[src/rtl/axi_seg_cmd_issue.sv]
// Segment command issuer: buffers 4 KB-safe segments in a small FIFO,
// converts each byte count to AXI INCR beats, splits at MAX_BEATS and
// issues the resulting commands on AR (reads) or AW (writes).
//
// Handshake: a command transfers on a rising edge where valid and ready
// are both high; valid is a function of registered state only, never of
// ready, and the payload is held until that transfer happens.
module axi_seg_cmd_issue #(
  parameter int DATA_BYTES = 8,
  parameter int FIFO_DEPTH = 4,
  parameter int MAX_BEATS  = 256
) (
  input  logic        clk,
  input  logic        reset,
  input  logic        seg_wr,
  input  logic [77:0] seg_wrdata,
  output logic        seg_full,
  output logic        seg_overflow,
  output logic        seg_err,
  output logic        cmd_busy,
  output logic        arvalid,
  input  logic        arready,
  output logic [63:0] araddr,
  output logic [7:0]  arlen,
  output logic [2:0]  arsize,
  output logic [1:0]  arburst,
  output logic        awvalid,
  input  logic        awready,
  output logic [63:0] awaddr,
  output logic [7:0]  awlen,
  output logic [2:0]  awsize,
  output logic [1:0]  awburst
);

  localparam int PTR_W  = $clog2(FIFO_DEPTH);
  localparam int SIZE_W = $clog2(DATA_BYTES);
  localparam logic [PTR_W:0] DEPTH_C    = FIFO_DEPTH[PTR_W:0];
  localparam logic [12:0]    MAX_B      = MAX_BEATS[12:0];
  localparam logic [7:0]     MAX_LEN    = 8'(MAX_BEATS - 1);
  localparam logic [63:0]    ALIGN_MASK = ~64'(DATA_BYTES - 1);
  localparam logic [63:0]    SPLIT_STEP = 64'(MAX_BEATS * DATA_BYTES);

  typedef enum logic [1:0] {ST_IDLE, ST_CALC, ST_ISSUE} state_t;

  state_t            state_q, state_d;
  logic [77:0]       mem_q [FIFO_DEPTH];
  logic [77:0]       mem_d [FIFO_DEPTH];
  logic [PTR_W-1:0]  wr_ptr_q, wr_ptr_d, rd_ptr_q, rd_ptr_d;
  logic [PTR_W:0]    count_q, count_d;
  logic              work_rd_q, work_rd_d, work_wr_q, work_wr_d;
  logic [11:0]       work_bytes_q, work_bytes_d;
  logic [63:0]       cur_addr_q, cur_addr_d;
  logic [12:0]       beats_rem_q, beats_rem_d;
  logic              seg_full_q, seg_full_d, seg_overflow_q, seg_overflow_d;
  logic              seg_err_q, seg_err_d, cmd_busy_q, cmd_busy_d;

  logic              fifo_full, pop, push, hs, entry_bad;
  logic [13:0]       beat_sum;
  logic [7:0]        cmd_len;

  assign fifo_full = (count_q == DEPTH_C);
  assign pop       = (state_q == ST_IDLE) && (count_q != '0);
  assign push      = seg_wr && (!fifo_full || pop);
  assign hs        = work_rd_q ? arready : awready;
  assign entry_bad = (work_rd_q == work_wr_q);
  // Offset within the first beat plus the byte count, rounded up to beats.
  assign beat_sum  = 14'(cur_addr_q & 64'(DATA_BYTES - 1)) + 14'(work_bytes_q)
                   + 14'(DATA_BYTES - 1);
  assign cmd_len   = (beats_rem_q > MAX_B) ? MAX_LEN : 8'(beats_rem_q - 13'd1);

  // State register
  always_ff @(posedge clk or posedge reset) begin
    if (reset) state_q <= ST_IDLE;
    else       state_q <= state_d;
  end

  // Next-state logic
  always_comb begin
    state_d = state_q;
    case (state_q)
      ST_IDLE:  if (pop) state_d = ST_CALC;
      ST_CALC:  state_d = (entry_bad || work_bytes_q == 12'd0) ? ST_IDLE : ST_ISSUE;
      ST_ISSUE: if (hs && beats_rem_q <= MAX_B) state_d = ST_IDLE;
      default:  state_d = ST_IDLE;
    endcase
  end

  // Command outputs; the channel not in use holds zero payload
  always_comb begin
    arvalid = 1'b0;
    awvalid = 1'b0;
    araddr  = '0;
    arlen   = '0;
    awaddr  = '0;
    awlen   = '0;
    if (state_q == ST_ISSUE) begin
      if (work_rd_q) begin
        arvalid = 1'b1;
        araddr  = cur_addr_q;
        arlen   = cmd_len;
      end else begin
        awvalid = 1'b1;
        awaddr  = cur_addr_q;
        awlen   = cmd_len;
      end
    end
  end

  assign arsize       = 3'(SIZE_W);
  assign awsize       = 3'(SIZE_W);
  assign arburst      = 2'b01;
  assign awburst      = 2'b01;
  assign seg_full     = seg_full_q;
  assign seg_overflow = seg_overflow_q;
  assign seg_err      = seg_err_q;
  assign cmd_busy     = cmd_busy_q;

  // FIFO, working registers, beat splitting and status flags
  always_comb begin
    mem_d          = mem_q;
    wr_ptr_d       = wr_ptr_q;
    rd_ptr_d       = rd_ptr_q;
    count_d        = count_q;
    work_rd_d      = work_rd_q;
    work_wr_d      = work_wr_q;
    work_bytes_d   = work_bytes_q;
    cur_addr_d     = cur_addr_q;
    beats_rem_d    = beats_rem_q;
    seg_overflow_d = seg_overflow_q || (seg_wr && fifo_full && !pop);
    seg_err_d      = seg_err_q || ((state_q == ST_CALC) && entry_bad);
    seg_full_d     = fifo_full;
    cmd_busy_d     = (count_q != '0) || (state_q != ST_IDLE);
    if (push) begin
      mem_d[wr_ptr_q] = seg_wrdata;
      wr_ptr_d        = wr_ptr_q + 1'b1;
    end
    if (pop) begin
      work_rd_d    = mem_q[rd_ptr_q][77];
      work_wr_d    = mem_q[rd_ptr_q][76];
      work_bytes_d = mem_q[rd_ptr_q][75:64];
      cur_addr_d   = mem_q[rd_ptr_q][63:0];
      rd_ptr_d     = rd_ptr_q + 1'b1;
    end
    if (push && !pop)      count_d = count_q + 1'b1;
    else if (pop && !push) count_d = count_q - 1'b1;
    if (state_q == ST_CALC) beats_rem_d = 13'(beat_sum >> SIZE_W);
    // Later pieces of a split start on a beat boundary.
    if (state_q == ST_ISSUE && hs && beats_rem_q > MAX_B) begin
      beats_rem_d = beats_rem_q - MAX_B;
      cur_addr_d  = (cur_addr_q & ALIGN_MASK) + SPLIT_STEP;
    end
  end

  // Datapath registers
  always_ff @(posedge clk or posedge reset) begin
    if (reset) begin
      for (int i = 0; i < FIFO_DEPTH; i++) mem_q[i] <= '0;
      wr_ptr_q       <= '0;
      rd_ptr_q       <= '0;
      count_q        <= '0;
      work_rd_q      <= 1'b0;
      work_wr_q      <= 1'b0;
      work_bytes_q   <= '0;
      cur_addr_q     <= '0;
      beats_rem_q    <= '0;
      seg_full_q     <= 1'b0;
      seg_overflow_q <= 1'b0;
      seg_err_q      <= 1'b0;
      cmd_busy_q     <= 1'b0;
    end else begin
      mem_q          <= mem_d;
      wr_ptr_q       <= wr_ptr_d;
      rd_ptr_q       <= rd_ptr_d;
      count_q        <= count_d;
      work_rd_q      <= work_rd_d;
      work_wr_q      <= work_wr_d;
      work_bytes_q   <= work_bytes_d;
      cur_addr_q     <= cur_addr_d;
      beats_rem_q    <= beats_rem_d;
      seg_full_q     <= seg_full_d;
      seg_overflow_q <= seg_overflow_d;
      seg_err_q      <= seg_err_d;
      cmd_busy_q     <= cmd_busy_d;
    end
  end

endmodule

[config.mk]
export PLATFORM = asap7
export DESIGN_NAME = axi_seg_cmd_issue
export DESIGN_NICKNAME = d
export VERILOG_FILES = /design/src/rtl/axi_seg_cmd_issue.sv
export SDC_FILE = /design/constraint.sdc
export NUM_CORES = 1
export LEC_CHECK = 0
export BUFFER_PORTS_ARGS = -buffer_cell BUFx2_ASAP7_75t_R
export CORE_MARGIN = 1.2
export CORE_UTILIZATION = 45
export CORNER = BC
export CTS_BUF_LIST = BUFx2_ASAP7_75t_R
export DETAILED_ROUTE_END_ITERATION = 16
export PLACE_DENSITY = 0.72
export SETUP_SLACK_MARGIN = 20.0
export SLEW_MARGIN = 20
export SYNTH_ARGS = -nofsm -noshare
export SYNTH_HDL_FRONTEND = slang
export SYNTH_SLANG_ARGS = --single-unit
[constraint.sdc]
# times in ps, capacitances in fF
create_clock -name clk -period 960 [get_ports clk]
set_input_delay 0 -clock clk [delete_from_list [all_inputs] [get_ports clk]]
set_output_delay 0 -clock clk [all_outputs]
set_load 5 [all_outputs]
==> metrics.md <==
| Metric | Value |
|---|---|
| Status | completed |
| Post-place instance area | 363 sq um |
| Clock latency on the worst-skew pair | 80 ps |
| Buffer depth of the longest clock path | 3 |
| All-Layer GR Usage | 11.2% |
| Critical Path Slowest Stage Cell | NAND2x2 |
| Final Setup Violations | 0 |
| Reg2reg end | mem_q[211]$_DFFE_PP0P_ |
| Final #Nets | 3593 |
| M2 layer wirelength in the final routing | 2950 um |
| Area share of fa/ha/maj cells after synthesis | 0% |
| Leakage | 0.207 uW |
| Slack of the critical path | 409 ps |
| Maximum achievable frequency | 1810 MHz |
| Die Ht | about 30 um |
| Yosys synthesis warning count | 1 |
| Critical Path Sink | mem_q[211]$_DFFE_PP0P_ |
| Count of boundary I/O pins | 243 |
| Maximum fanout encountered on the critical timing path | 63 |
| Category of the worst setup path capture point | flip-flop |
| Reg2reg setup slack | 409 ps |
| Wire length of the first global-routing pass | 12900 um |
| Leading register cell type out of synthesis | DFFASRHQNx1 |
| Transition time at the pin with the least slew margin | about 250 ps |
| Post-synthesis sequential area ratio | 47.5% |
| Ratio of final minimum period to clock period | 57.4% |
| Share of synthesized flip-flops with an asynchronous set or reset | 100% |
| Critical-path cell list | NAND2x1, OA31x2, AND2x2, BUFx3, NAND2x2, BUFx3, NAND2x1, OA21x2, BUFx2 |
| Most frequent cells in the layout | BUFx2, TIEHIx1, DFFASRHQNx1 |
| Cell at the root of the clock tree | BUFx2 |
| Vias after detailed routing | ~27000 |
| Req. time, crit path | just over 1000 ps |
| Worst-case clock skew | 8.50 ps |
| H-tree lvl count | 3 |
| Initial core utilization | 45.4% |
| Sum of buffers and inverters on the critical path | 3 |
| CP Data Arrival Time | 615 ps |
| Number of buffers added to fix hold violations after cts | 595 |
| Iter 0 DRT Violations | around 570 |
| Worst R2R Start | count_q[0]$_DFFE_PP0P_ |
| Post-synthesis xor/xnor area fraction | between 1 and 1.5% |
| # DRC | 0 |
| Crit Path Category | reg2reg |
| HPWL after detailed placement | 5140 um |
| Depth of the critical timing path with buffers and inverters included | 9 |
| RSZ-0062 raised after global routing | false |
| Hold crit path type | in2reg |
| Unique cell type count in the Yosys netlist | 37 |
| Slew Viols, Final | 0 |
| Drt pass-1 iters | 5 |
| Die area | roughly 900 sq um |
| Simple-gate share of the synthesized area | 19.6% |
| Combined area of all synthesized cells | 332 sq um |
| Most frequent standard cell in the layout excluding fill and tap cells | BUFx2 |
| Port buffer count | 232 |
| Crit start category | flip-flop |
| Final hold violation count | 0 |
| Worst setup slack after placement | 438 ps |
| Combinational family with the most area after synthesis | compound AO/OA/AOI/OAI gates |
| Layout cell share with drive strength beyond 1 | about 47% |
| Final instance area | roughly 420 sq um |
| Number of global-route vias before repair | 24600 |
| Amount of wire on M3 after detailed routing | around 4000 um |
| Overall routed net length | approximately 8300 um |
| Compound-gate portion of the synthesized area | 24.9% |
| Peak per-stage delay on the critical path | between 100 and 150 ps |
| Largest net degree at the start of global routing | about 150 |
| CTS tree | done |
| Total length of routed M4 wires | between 1000 and 1500 um |
| Post-Route Utilization | 56.9% |
| Worst setup path start | count_q[0]$_DFFE_PP0P_ |
| Number of diodes added for antenna fixing | 0 |
| Syn Inst Count | 2341 |
| Number of cell instances on the worst register-to-register path | 9 |
| CTS buffer count | 70 |
| Clock Sink Count | 416 |
| Post-synthesis area per instance | 0.142 sq um |
| CTS clock-pin slew for the worst setup and hold paths | 21 ps |
| Number of core rows | 100 |
| Antenna violation net count after detailed routing | 0 |
| Power density over the cells | 9810 nW/um^2 |
| Grt ovf | 0 |
| Final critical path time including I/O delays and setup | 551 ps |
| Layout overhead on the synthesized area | 25.5% |
| Number of post-CTS setup repair buffers | 0 |
| Count of state elements after synthesis | between 400 and 500 |
| Maximum ir drop on the vdd rail | 3.43 mV |
| Max_cap viols | 0 |
| Max transition margin | 20.5% |
| Detail-routed net length per standard cell | roughly 2.2 um |
| Placeable Area | between 700 and 800 sq um |
| Routability cong. | 0.596 |
| Chip width | 29.6 um |
| Total Negative Setup Slacks | 0 ps |
| Top delay family on crit path | simple AND/OR/NAND/NOR gates |
| DR vias/cell | a little over 7 |
## power by group
part	switching, uW	internal [uW]	leakage (uW)
logic	1090	1170	0.151
clock network	240	143	0.00494
registers	290	1150	0.0510
total	1620	2470	0.207
## flip-flops by register name (all words and copies together) (netlist names)
name / flops
work_bytes_q: 12
work_wr_q: 1
wr_ptr_q: 2
seg_full: 1
state_q: 2
beats_rem_q: 13
mem_q: 312
seg_overflow: 1
work_rd_q: 1
cmd_busy: 1
rd_ptr_q: 2
cur_addr_q: 64
seg_err: 1
count_q: 3
## synthesized netlist by cell type, drive strengths merged (6+ instances only)
library cell    n  share of area, %
AO221          13              0.57
OA211         136               4.8
XOR2            9              0.43
OR2            25              0.66
AOI21          28              0.98
NAND2         347               9.1
BUF           197               4.4
OAI21          42               1.5
NOR2           98               2.6
AND2          117               3.1
XNOR2          15              0.72
AND3           22              0.58
OR5            12              0.42
OR4            29              0.89
AOI211          6              0.32
OR3            61               1.6
AND4            6              0.18
OA21          357                11
INV           184               2.4
DFFASRHQN     416                48
AO21          188               5.0
AO32           11              0.39
## metal layers
layer | vias to the layer above | part of all wire, % | GRT usage (%)
M7 | - | 0 | 0
M5 | 5 | 2.6 | 2.42
M4 | 234 | 14 | 2.65
M3 | 2175 | 48 | 22.6
M6 | 0 | 0.072 | 0
M2 | 14700 | 35 | 27.6
M1 | 9799 | - | -
## tightest hold or removal path: cells and delay by family
kind / cells / cell delay, ps
AO/OA/AOI/OAI: 1 / 16
buffers and inverters: 7 / 85
## how the worst min path moves through the flow
stage                         from                     end  slack [ps]  cells after the start
CTS                 seg_wrdata[26]   mem_q[26]$_DFFE_PP0P_        0.08                      8
finish              seg_wrdata[22]  mem_q[256]$_DFFE_PP0P_           9                      8
floorplan            seg_wrdata[0]    mem_q[0]$_DFFE_PP0P_           5                      1
global route        seg_wrdata[44]  mem_q[200]$_DFFE_PP0P_       0.002                      8
global placement    seg_wrdata[76]   mem_q[76]$_DFFE_PP0P_          20                      2
detailed placement  seg_wrdata[27]   mem_q[27]$_DFFE_PP0P_          20                      2
## through the flow
stage | total power [uW] | instances | hold WS (ps)
global placement | 3530 | 3069 | 20.1
detailed placement | 3560 | 3069 | 20.3
global route | 4220 | 3806 | 0.00207
floorplan | 3320 | 2765 | 4.88
CTS | 4060 | 3781 | 0.0777
finish | 4090 | 3806 | 8.62
## area by class of cell
type / instances / area (sq um)
Tie cell: 426 / 18.6
Fill cell: 3766 / 315
Clock buffer: 102 / 7.44
Tap cell: 251 / 7.32
Inverter: 184 / 8.11
Multi-Input combinational cell: 1542 / 152
Clock inverter: 15 / 0.889
Sequential cell: 416 / 158
Timing Repair Buffer: 870 / 64.6
## cell families (layout without fill, tap and decap cells)
| kind of cell | count (synthesis) | count (layout) |
|---|---|---|
| xor+xnor | 24 | 24 |
| buf+inv | 381 | 1171 |
| compound gates | 791 | 791 |
| flops | 416 | 416 |
| simple gates | 727 | 727 |
| other cells | 2 | 426 |
Power figures use the tool's default switching activity.
